This run uses the ASAP7 PDK with modified .lib files. The gates' delay, capacitance and power values were changed, so the results differ from those of the original ASAP7. The other PDK files (.lef, .gds, wire RC) are unchanged.

--- src/rtl/gerador_de_status.sv ---
// gerador_de_status: weapon status sequencer producing code (A,B).
// DESLIGADO=00, PREPARACAO=10, ATAQUE=11; 01 is illegal and recovers to 00.
// Enforces a minimum preparation time before firing and a fixed attack length.

module gerador_de_status #(
   parameter int unsigned PREP_CICLOS = 8,
   parameter int unsigned ATK_CICLOS  = 4,
   parameter int unsigned CW          = 8
) (
   input  logic clk,
   input  logic rst_n,
   input  logic LIGA,
   input  logic DESLIGA,
   input  logic DISPARO,
   output logic A,
   output logic B,
   output logic PRONTO
);

   // Encoding doubles as the output code, so A/B come straight from the register.
   typedef enum logic [1:0] {
      StDesligado  = 2'b00,
      StIlegal     = 2'b01,
      StPreparacao = 2'b10,
      StAtaque     = 2'b11
   } state_e;

   localparam logic [CW-1:0] LP_PREP    = CW'(PREP_CICLOS);
   localparam logic [CW-1:0] LP_ATK_ULT = CW'(ATK_CICLOS - 1);

   // Kept as plain bits so an upset into the illegal code is representable.
   logic [1:0]    r_state;
   logic [CW-1:0] r_cnt;
   state_e        w_state_next;
   logic [CW-1:0] w_cnt_next;
   logic          w_pronto;

   // Preparation complete: decoded from registers only.
   always_comb begin
      w_pronto = (r_state == StPreparacao) && (r_cnt == LP_PREP);
   end

   // Next-state and counter: DESLIGA beats every state-specific transition.
   always_comb begin
      w_state_next = state_e'(r_state);
      w_cnt_next   = r_cnt;
      if (DESLIGA) begin
         w_state_next = StDesligado;
         w_cnt_next   = '0;
      end else begin
         case (r_state)
            StDesligado: begin
               w_cnt_next = '0;
               if (LIGA) begin
                  w_state_next = StPreparacao;
               end
            end
            StPreparacao: begin
               if (w_pronto && DISPARO) begin
                  w_state_next = StAtaque;
                  w_cnt_next   = '0;
               end else if (r_cnt < LP_PREP) begin
                  // Saturates at the preparation time; never wraps.
                  w_cnt_next = r_cnt + 1'b1;
               end
            end
            StAtaque: begin
               if (r_cnt == LP_ATK_ULT) begin
                  w_state_next = StPreparacao;
                  w_cnt_next   = '0;
               end else begin
                  w_cnt_next = r_cnt + 1'b1;
               end
            end
            default: begin
               w_state_next = StDesligado;
               w_cnt_next   = '0;
            end
         endcase
      end
   end

   // State and counter registers with synchronous active-low reset.
   always_ff @(posedge clk) begin
      if (!rst_n) begin
         r_state <= StDesligado;
         r_cnt   <= '0;
      end else begin
         r_state <= w_state_next;
         r_cnt   <= w_cnt_next;
      end
   end

   // Output code is the state register itself.
   always_comb begin
      A      = r_state[1];
      B      = r_state[0];
      PRONTO = w_pronto;
   end

endmodule
--- config.mk ---
export PLATFORM = asap7
export DESIGN_NAME = gerador_de_status
export DESIGN_NICKNAME = d
export VERILOG_FILES = /design/src/rtl/gerador_de_status.sv
export SDC_FILE = /design/constraint.sdc
export NUM_CORES = 1
export LEC_CHECK = 0
export BUFFER_PORTS_ARGS = -buffer_cell BUFx2_ASAP7_75t_R
export CAP_MARGIN = 25
export CELL_PAD_IN_SITES_DETAIL_PLACEMENT = 1
export CELL_PAD_IN_SITES_GLOBAL_PLACEMENT = 2
export CORE_AREA = 1.5 1.5 6.5 6.7
export CORNER = TC
export CTS_CLUSTER_DIAMETER = 20
export DETAILED_ROUTE_END_ITERATION = 10
export DIE_AREA = 0 0 8 8.2
export PLACE_DENSITY = 0.79
export SYNTH_ARGS = -nofsm -noshare
export SYNTH_HDL_FRONTEND = slang
export SYNTH_SLANG_ARGS = --single-unit
export TC_NLDM_LIB_FILES = /design/modified/asap7sc7p5t_AO_RVT_TT_nldm_211120.lib /design/modified/asap7sc7p5t_INVBUF_RVT_TT_nldm_220122.lib /design/modified/asap7sc7p5t_OA_RVT_TT_nldm_211120.lib /design/modified/asap7sc7p5t_SIMPLE_RVT_TT_nldm_211120.lib /design/modified/asap7sc7p5t_SEQ_RVT_TT_nldm_220123.lib
--- constraint.sdc ---
# times in ps, capacitances in fF
create_clock -name clk -period 610 [get_ports clk]
set_input_delay 91.5 -clock clk [delete_from_list [all_inputs] [get_ports clk]]
set_output_delay 91.5 -clock clk [all_outputs]
set_load 0.5 [all_outputs]
--- asap7_excerpts/config.mk ---
# Excerpt of asap7/config.mk
# A value set with ?= is a default, which the design's own settings replace.
export DONT_USE_CELLS          = *x1p*_ASAP7* *xp*_ASAP7*
export DONT_USE_CELLS          += SDF* ICG*
export IO_PLACER_H             ?= M4
export IO_PLACER_V             ?= M5
export MIN_ROUTING_LAYER       ?= M2
export MIN_CLK_ROUTING_LAYER   ?= M4
export MAX_ROUTING_LAYER       ?= M7
--- asap7_excerpts/tech.lef ---
# Excerpt of asap7/lef/asap7_tech_1x_201209.lef
LAYER M2
  TYPE ROUTING ;
  DIRECTION HORIZONTAL ;
  WIDTH 0.018 ;
  PITCH 0.045 0.036 ;
END M2
LAYER M3
  TYPE ROUTING ;
  DIRECTION VERTICAL ;
  PITCH 0.036 ;
  WIDTH 0.018 ;
END M3
LAYER M4
  TYPE ROUTING ;
  DIRECTION HORIZONTAL ;
  PITCH 0.048 ;
  WIDTH 0.024 ;
END M4
LAYER M5
  TYPE ROUTING ;
  DIRECTION VERTICAL ;
  PITCH 0.048 ;
  WIDTH 0.024 ;
END M5
LAYER M6
  TYPE ROUTING ;
  DIRECTION HORIZONTAL ;
  PITCH 0.064 ;
  WIDTH 0.032 ;
END M6
LAYER M7
  TYPE ROUTING ;
  DIRECTION VERTICAL ;
  PITCH 0.064 ;
  WIDTH 0.032 ;
  TYPE ROUTING ;
  DIRECTION VERTICAL ;
END M7
# Excerpt of asap7/lef/asap7sc7p5t_28_R_1x_220121a.lef
SITE asap7sc7p5t
  CLASS CORE ;
  SIZE 0.054 BY 0.270 ;
END asap7sc7p5t
--- asap7_excerpts/setRC.tcl ---
# Excerpt of asap7/setRC.tcl
# kohm/um and fF/um, for estimates until the routed wires are extracted.
set_layer_rc -layer M2 -resistance 4.62311E-02 -capacitance 1.84542E-01
set_layer_rc -layer M3 -resistance 3.63251E-02 -capacitance 1.53955E-01
set_layer_rc -layer M4 -resistance 2.03083E-02 -capacitance 1.89434E-01
set_layer_rc -layer M5 -resistance 1.93005E-02 -capacitance 1.71593E-01
set_layer_rc -layer M6 -resistance 1.18619E-02 -capacitance 1.76146E-01
set_layer_rc -layer M7 -resistance 1.25311E-02 -capacitance 1.47030E-01
set_wire_rc -signal -resistance 3.23151E-02 -capacitance 1.73323E-01
set_wire_rc -clock -resistance 5.13971E-02 -capacitance 1.44549E-01
--- asap7_excerpts/modified/cells.lib ---
/* Modified .lib (not the original ASAP7 values) */
/* An excerpt, not the whole library; the values are the modified ones that the flow read. Cells:
   for some kinds of gate, the type with the most total area after synthesis. Some cells of the
   worst setup path after layout are included. Some of that path's arcs have their delay table, with
   only the index points near the path's slews and loads. Further tables are examples, with their
   first few index points only. All files have the units and conditions of the first. Everything
   else is left out. */
/* /design/modified/asap7sc7p5t_AO_RVT_TT_nldm_211120.lib (modified) */
library (asap7sc7p5t_AO_RVT_TT_nldm_211120) {
  delay_model : table_lookup;
  capacitive_load_unit (1,ff);
  leakage_power_unit : "1pW";
  time_unit : "1ps";
  voltage_unit : "1V";
  nom_voltage : 0.7;
  lu_table_template (delay_template_7x7_x1) {
    variable_1 : input_net_transition;
    variable_2 : total_output_net_capacitance;
  }
  cell (AO32x1_ASAP7_75t_R) {
    area : 0.11664;
    leakage_power () {
      value : 162.959;
    }
    pin (Y) {
      direction : output;
      function : "(A1 * A2 * A3) + (B1 * B2)";
      timing () {
        related_pin : "A1";
        timing_sense : positive_unate;
        timing_type : combinational;
        cell_rise (delay_template_7x7_x1) {
          index_1 ("5, 10");
          index_2 ("0.72, 1.44");
          values ( \
            "43.3563, 50.5471", \
            "45.8901, 53.1861" \
          );
        }
      }
    }
    pin (A1) {
      direction : input;
      capacitance : 0.391871;
    }
    pin (A2) {
      direction : input;
      capacitance : 0.32516;
    }
    pin (A3) {
      direction : input;
      capacitance : 0.362955;
    }
    pin (B1) {
      direction : input;
      capacitance : 0.34558;
    }
    pin (B2) {
      direction : input;
      capacitance : 0.312884;
    }
  }
}
/* /design/modified/asap7sc7p5t_INVBUF_RVT_TT_nldm_220122.lib (modified) */
library (asap7sc7p5t_INVBUF_RVT_TT_nldm_211120) {
  lu_table_template (delay_template_7x7_x1) {
    variable_1 : input_net_transition;
    variable_2 : total_output_net_capacitance;
  }
  cell (BUFx2_ASAP7_75t_R) {
    area : 0.0729;
    pin (Y) {
      direction : output;
      function : "A";
      timing () {
        related_pin : "A";
        timing_sense : positive_unate;
        timing_type : combinational;
        cell_rise (delay_template_7x7_x1) {
          index_1 ("5, 10, 20");
          index_2 ("1.44, 2.88");
          values ( \
            "22.795, 27.258", \
            "25.1878, 29.557", \
            "29.5362, 33.935" \
          );
        }
      }
    }
    pin (A) {
      direction : input;
      capacitance : 0.635792;
    }
  }
  cell (BUFx3_ASAP7_75t_R) {
    area : 0.08748;
    leakage_power () {
      value : 399.04;
    }
    pin (Y) {
      direction : output;
      function : "A";
    }
    pin (A) {
      direction : input;
      capacitance : 0.749212;
    }
  }
  cell (INVx1_ASAP7_75t_R) {
    area : 0.04374;
    leakage_power () {
      value : 114.596;
    }
    pin (Y) {
      direction : output;
      function : "!A";
      timing () {
        related_pin : "A";
        timing_sense : negative_unate;
        timing_type : combinational;
        cell_rise (delay_template_7x7_x1) {
          index_1 ("5, 10");
          index_2 ("0.72, 1.44");
          values ( \
            "13.4689, 19.1904", \
            "16.9638, 22.651" \
          );
        }
      }
    }
    pin (A) {
      direction : input;
      capacitance : 0.68812;
    }
  }
}
/* /design/modified/asap7sc7p5t_OA_RVT_TT_nldm_211120.lib (modified) */
library (asap7sc7p5t_OA_RVT_TT_nldm_211120) {
  lu_table_template (delay_template_7x7_x1) {
    variable_1 : input_net_transition;
    variable_2 : total_output_net_capacitance;
  }
  power_lut_template (power_template_7x7_x1) {
    variable_1 : input_transition_time;
    variable_2 : total_output_net_capacitance;
  }
  cell (OA21x2_ASAP7_75t_R) {
    area : 0.10206;
    leakage_power () {
      value : 248.951;
    }
    pin (Y) {
      direction : output;
      function : "(A1 * B) + (A2 * B)";
      timing () {
        related_pin : "A1";
        timing_sense : positive_unate;
        timing_type : combinational;
        cell_rise (delay_template_7x7_x1) {
          index_1 ("5, 10, 20");
          index_2 ("1.44, 2.88, 5.76");
          values ( \
            "36.6007, 43.0001, 54.1072", \
            "39.2398, 45.6348, 56.7282", \
            "44.9839, 51.2818, 62.3947" \
          );
        }
      }
      internal_power () {
        related_pin : "B";
        when : "(!A1 * A2)";
        rise_power (power_template_7x7_x1) {
          index_1 ("5, 10, 20");
          index_2 ("1.44, 2.88, 5.76");
          values ( \
            "0.199093, 0.208714, 0.218476", \
            "0.194849, 0.20418, 0.214191", \
            "0.190052, 0.194372, 0.205245" \
          );
        }
      }
    }
    pin (A1) {
      direction : input;
      capacitance : 0.576871;
    }
    pin (A2) {
      direction : input;
      capacitance : 0.608287;
    }
    pin (B) {
      direction : input;
      capacitance : 0.59556;
    }
  }
}
/* /design/modified/asap7sc7p5t_SIMPLE_RVT_TT_nldm_211120.lib (modified) */
library (asap7sc7p5t_SIMPLE_RVT_TT_nldm_211120) {
  lu_table_template (delay_template_7x7_x1) {
    variable_1 : input_net_transition;
    variable_2 : total_output_net_capacitance;
  }
  power_lut_template (power_template_7x7_x1) {
    variable_1 : input_transition_time;
    variable_2 : total_output_net_capacitance;
  }
  cell (AND2x2_ASAP7_75t_R) {
    area : 0.08748;
    leakage_power () {
      value : 251.64;
    }
    pin (Y) {
      direction : output;
      function : "(A * B)";
      timing () {
        related_pin : "B";
        timing_sense : positive_unate;
        timing_type : combinational;
        cell_rise (delay_template_7x7_x1) {
          index_1 ("80, 160");
          index_2 ("1.44, 2.88, 5.76");
          values ( \
            "43.1104, 47.5578, 55.25", \
            "53.7428, 58.435, 66.1772" \
          );
        }
      }
      internal_power () {
        related_pin : "B";
        rise_power (power_template_7x7_x1) {
          index_1 ("5, 10");
          index_2 ("1.44, 2.88");
          values ( \
            "0.206614, 0.215968", \
            "0.202624, 0.211875" \
          );
        }
      }
    }
    pin (A) {
      direction : input;
      capacitance : 0.396327;
    }
    pin (B) {
      direction : input;
      capacitance : 0.431584;
    }
  }
  cell (AND4x2_ASAP7_75t_R) {
    area : 0.11664;
    pin (Y) {
      direction : output;
      function : "(A * B * C * D)";
      timing () {
        related_pin : "B";
        timing_sense : positive_unate;
        timing_type : combinational;
        cell_rise (delay_template_7x7_x1) {
          index_1 ("20, 40");
          index_2 ("1.44, 2.88, 5.76");
          values ( \
            "45.0724, 50.7605, 59.9693", \
            "50.8057, 56.4792, 65.6093" \
          );
        }
      }
    }
    pin (A) {
      direction : input;
      capacitance : 0.487164;
    }
    pin (B) {
      direction : input;
      capacitance : 0.451947;
    }
    pin (C) {
      direction : input;
      capacitance : 0.44992;
    }
    pin (D) {
      direction : input;
      capacitance : 0.463969;
    }
  }
  cell (NAND2x1_ASAP7_75t_R) {
    area : 0.08748;
    leakage_power () {
      value : 196.156;
    }
    pin (Y) {
      direction : output;
      function : "(!A) + (!B)";
      timing () {
        related_pin : "A";
        timing_sense : negative_unate;
        timing_type : combinational;
        cell_rise (delay_template_7x7_x1) {
          index_1 ("5, 10");
          index_2 ("0.72, 1.44, 2.88");
          values ( \
            "12.1412, 15.6093, 22.3737", \
            "14.1482, 17.7302, 24.472" \
          );
        }
      }
    }
    pin (A) {
      direction : input;
      capacitance : 1.0694;
    }
    pin (B) {
      direction : input;
      capacitance : 1.06956;
    }
  }
  cell (NOR2x1_ASAP7_75t_R) {
    area : 0.08748;
    leakage_power () {
      value : 220.749;
    }
    pin (Y) {
      direction : output;
      function : "(!A * !B)";
      timing () {
        related_pin : "A";
        timing_sense : negative_unate;
        timing_type : combinational;
        cell_rise (delay_template_7x7_x1) {
          index_1 ("5, 10");
          index_2 ("0.72, 1.44, 2.88");
          values ( \
            "14.7189, 19.1684, 27.9339", \
            "17.1035, 21.5881, 30.3992" \
          );
        }
      }
    }
    pin (A) {
      direction : input;
      capacitance : 0.89121;
    }
    pin (B) {
      direction : input;
      capacitance : 0.90529;
    }
  }
  cell (OR2x2_ASAP7_75t_R) {
    area : 0.08748;
    leakage_power () {
      value : 340.922;
    }
    pin (Y) {
      direction : output;
      function : "(A) + (B)";
      timing () {
        related_pin : "A";
        timing_sense : positive_unate;
        timing_type : combinational;
        cell_rise (delay_template_7x7_x1) {
          index_1 ("5, 10, 20");
          index_2 ("1.44, 2.88");
          values ( \
            "29.1566, 34.473", \
            "31.9366, 37.2782", \
            "37.2431, 42.5158" \
          );
        }
      }
    }
    pin (A) {
      direction : input;
      capacitance : 0.526986;
    }
    pin (B) {
      direction : input;
      capacitance : 0.541595;
    }
  }
  cell (XNOR2x2_ASAP7_75t_R) {
    area : 0.16038;
    leakage_power () {
      value : 406.844;
    }
    pin (Y) {
      direction : output;
      function : "(A * B) + (!A * !B)";
      timing () {
        related_pin : "A";
        timing_sense : positive_unate;
        timing_type : combinational;
        when : "B";
        cell_rise (delay_template_7x7_x1) {
          index_1 ("5, 10");
          index_2 ("1.44, 2.88, 5.76");
          values ( \
            "29.7177, 34.733, 43.3458", \
            "31.2845, 36.2992, 44.9137" \
          );
        }
      }
    }
    pin (A) {
      direction : input;
      capacitance : 0.778124;
    }
    pin (B) {
      direction : input;
      capacitance : 0.752278;
    }
  }
}
/* /design/modified/asap7sc7p5t_SEQ_RVT_TT_nldm_220123.lib (modified) */
library (asap7sc7p5t_SEQ_RVT_TT_nldm_220123) {
  lu_table_template (delay_template_7x7) {
    variable_1 : input_net_transition;
    variable_2 : total_output_net_capacitance;
  }
  power_lut_template (passive_power_template_7x1) {
    variable_1 : input_transition_time;
  }
  cell (DFFHQNx1_ASAP7_75t_R) {
    area : 0.2916;
    leakage_power () {
      value : 291.766;
    }
    pin (QN) {
      direction : output;
      function : "IQN";
      timing () {
        related_pin : "CLK";
        timing_sense : non_unate;
        timing_type : rising_edge;
        cell_rise (delay_template_7x7) {
          index_1 ("20, 40");
          index_2 ("5.76, 11.52");
          values ( \
            "124.01, 161.589", \
            "132.603, 170.203" \
          );
        }
      }
    }
    pin (CLK) {
      direction : input;
      capacitance : 0.484231;
      internal_power () {
        when : "(!D * !QN)";
        fall_power (passive_power_template_7x1) {
          index_1 ("5, 10");
          values ( \
            "0.556622, 0.553293" \
          );
        }
      }
    }
    pin (D) {
      direction : input;
      capacitance : 0.569998;
    }
    ff (IQN,IQNN) {
      clocked_on : "CLK";
      next_state : "!D";
    }
  }
}
(results with the modified .lib)
The excerpt's cells in the synthesized netlist.
Instances and area: DFFHQNx1 (count 10, area of all instances 2.916 um2); OA21x2 (count 6, area of all instances 0.612 um2); AND2x2 (count 6, area of all instances 0.525 um2); AND4x2 (count 4, area of all instances 0.467 um2); AO32x1 (count 4, area of all instances 0.467 um2); BUFx3 (count 3, area of all instances 0.262 um2); INVx1 (count 6, area of all instances 0.262 um2); OR2x2 (count 3, area of all instances 0.262 um2); NAND2x1 (count 2, area of all instances 0.175 um2); NOR2x1 (count 2, area of all instances 0.175 um2); XNOR2x2 (count 1, area of all instances 0.160 um2); other types (15) (count 25, area of all instances 2.770 um2); all cells (count 72, area of all instances 9.054 um2).

Slew, load and delay along the final worst setup path. Loads are pin plus wire capacitance. Wire resistance can move a delay away from a plain table lookup.

Kind: flip-flop to output port. Clock arrival at the launching flip-flop: 56.6 ps.

Arcs: DFFHQNx1 (arc CLK -> QN, transitions rise -> rise, wire delay to the input 0.0 ps, input slew 29.5 ps, fanout 9, load 8.69 fF, cell delay 146.9 ps); AND2x2 (arc B -> Y, transitions rise -> rise, wire delay to the input 0.6 ps, input slew 140.5 ps, fanout 5, load 2.90 fF, cell delay 55.7 ps); AND4x2 (arc B -> Y, transitions rise -> rise, wire delay to the input 0.4 ps, input slew 25.3 ps, fanout 1, load 0.72 fF, cell delay 43.7 ps); BUFx2 (arc A -> Y, transitions rise -> rise, wire delay to the input 0.1 ps, input slew 16.5 ps, fanout 1, load 0.70 fF, cell delay 25.8 ps).

Data arrival time: 329.8 ps. Required time: 518.5 ps. Setup slack: 188.7 ps.

(results with the modified .lib)
==> flow_metrics.tcl <==
set metrics [dict create \
    status "complete, no violations" \
    worstSkewPairLatency_ps 57 \
    num_rows 18 \
    fin_nets 86 \
    skew_ps 3.51 \
    power.density_nw_per_um2 3670 \
    layout.cells.non_filler 116 \
    fp.dieW_microns 8 \
    cts.clk_slew.worst_paths_ps 29 \
    arrival_ps 330 \
    cp.required_ps 519 \
    drtIter0Drc 29 \
    grt_pass1_wl_microns 290 \
    finalCritPeriodShare_pct 69.1 \
    core_area_sq_um 24.1 \
    synth_seq_cells 10 \
    path_cells "AND2x2, AND4x2, BUFx2" \
    cts.repair.resized 0 \
    synth.top_cell.area_share_pct 32.2 \
    syn_nets 77 \
    slowest_stage "DFFHQNx1" \
    yosys_most_used_dff "DFFHQNx1" \
    grt_pass1_vias 646 \
    h-tree-depth 1 \
    slowest_delay_ps 147 \
    start_util_pct 37.5 \
    synth_cell_types 26 \
    ys_seq_area_share_pct 32.2 \
    holdBufCountCts 0 \
    die_height_microns 8.20 \
    grt_max_degree 10 \
    ios 8 \
    overflow 0 \
    dieArea_sq_um 65.6 \
    wl_per_cell_microns 1.47 \
    slew_headroom_pct 56.1 \
    setup_viol 0 \
    portBuffers 7 \
    post-route-min-period_ps 421 \
    end_kind "output pin" \
    netlist_instances 72 \
    crit_type "reg -> out" \
    whs_ps 84.3 \
    fmax_mhz 2370 \
    ir_worst_vdd_v 0.00118 \
    startpoint_type "flop" \
    wl_microns 171 \
    viasPerCell 5.71 \
    slew_violations 0 \
    crit_fanout 9 \
    ys_async_sr_fraction_pct 0 \
    tightest_slew_ps 141 \
    yosys.area.top_type "DFFHQNx1" \
    hpwl_microns 133 \
    place_inst 112 \
    drc 0 \
    ys_warn_count 1 \
    post-cts-setup-buffers 0 \
    drive_gt1_share_pct 50.0 \
    clockBufferDepth 2 \
    clockRootBuffer "BUFx2" \
    cts_buffers 3 \
    power.leakage_nw 16.3 \
    numClockSinks 10 \
    grt.total_usage_pct 3.43 \
    tns_ps 0 \
    antenna_cells 0 \
    fillers 168 \
    rsz0062_at_grt "no" \
    avgSynthCellArea_sq_um 0.126 \
    ys_top_cells_by_count "DFFHQNx1 (10), AND2x2 (6), INVx1 (6), OA21x2 (6)" \
    gp_congestion 0.496 \
    vias 662 \
    firstDrtPassIters 3 \
    synthTopCellsByArea "DFFHQNx1 (32%), OA21x2 (6.8%), AND2x2 (5.8%)" \
    hold_viol 0 \
    hold_path_class "in -> reg" \
    syn_to_final_growth_pct 18.7 \
    antenna_left 0 \
    yosysMostFrequentCell "DFFHQNx1" \
    cts_tree "built" \
    maxCapViolCount 0 \
    syn_area_sq_um 9.05 \
]
## area by class of cell
type | instances | area [sq um] | area share, %
Tap cell | 36 | 1.05 | 9.77
Clock buffer | 4 | 0.394 | 3.66
Timing Repair Buffer | 7 | 0.510 | 4.75
Multi-Input combinational cell | 50 | 5.41 | 50.3
Sequential cell | 10 | 2.92 | 27.1
Inverter | 9 | 0.467 | 4.34
## critical path: cells and delay by family (launching register included)
kind,cells,cell delay [ps]
flops,1,147
buf+inv,1,26
simple gates,2,99
## state kept, by name, summed over array words and instances, names as in the netlist
register,flops
r_state,2
r_cnt,8
## where the power goes
group | internal (mW) | switching [mW]
registers | 0.0189 | 0.000327
clock network | 0.00971 | 0.00767
logic | 0.00146 | 0.00135
## layer usage
layer,up-vias,share of wire (%),wire [microns],track usage [%]
M7,-,0,0,0
M6,0,0,0,0
M5,0,2.9,5,1.76
M4,7,8.8,15,1.69
M3,27,46,79,6.08
M2,351,42,71,7.33
M1,277,-,-,-
## through the flow
step / util [%] / power [mW] / worst slack, ps / cell area [sq um]
final: 44.5 / 0.0394 / 189 / 10.7
after global routing: 44.5 / 0.0405 / 178 / 10.7
after CTS: 44.5 / 0.0396 / 188 / 10.7
after detailed placement: 42.9 / 0.0229 / 220 / 10.4
after global placement: 42.9 / 0.0229 / 222 / 10.4
after floorplan: - / 0.0221 / 236 / 9.05
## logic make-up after synthesis
group                     count (synthesis)  synth area share (%)
DFF                                      10                  32.2
xor gates and xnor gates                  2                  3.54
AOI/OAI and AO/OA                        20                  26.4
and+or+nand+nor                          28                  29.8
buffers and inverters                    12                  8.05
## placed cells by master (no fill, tap or decap), types with 3 or more instances in the layout
master and count:
DFFHQNx1 10, AND4x1 3, INVx1 6, BUFx2 10, AND4x2 4, AND3x1 4
AND2x2 6, OR2x2 3, AO32x1 4, OA211x2 3, OA21x2 6
## final timing paths
| path | from | cells past startpoint | to | slack, ps |
|---|---|---|---|---|
| max | r_state[0] | 3 | PRONTO | 189 |
| min | rst_n | 3 | r_state[1] | 84 |
| max reg2reg | r_cnt[3] | 4 | r_cnt[7] | 222 |
| min reg2reg | r_cnt[5] | 2 | r_cnt[5] | 133 |
Power figures use the tool's default switching activity.
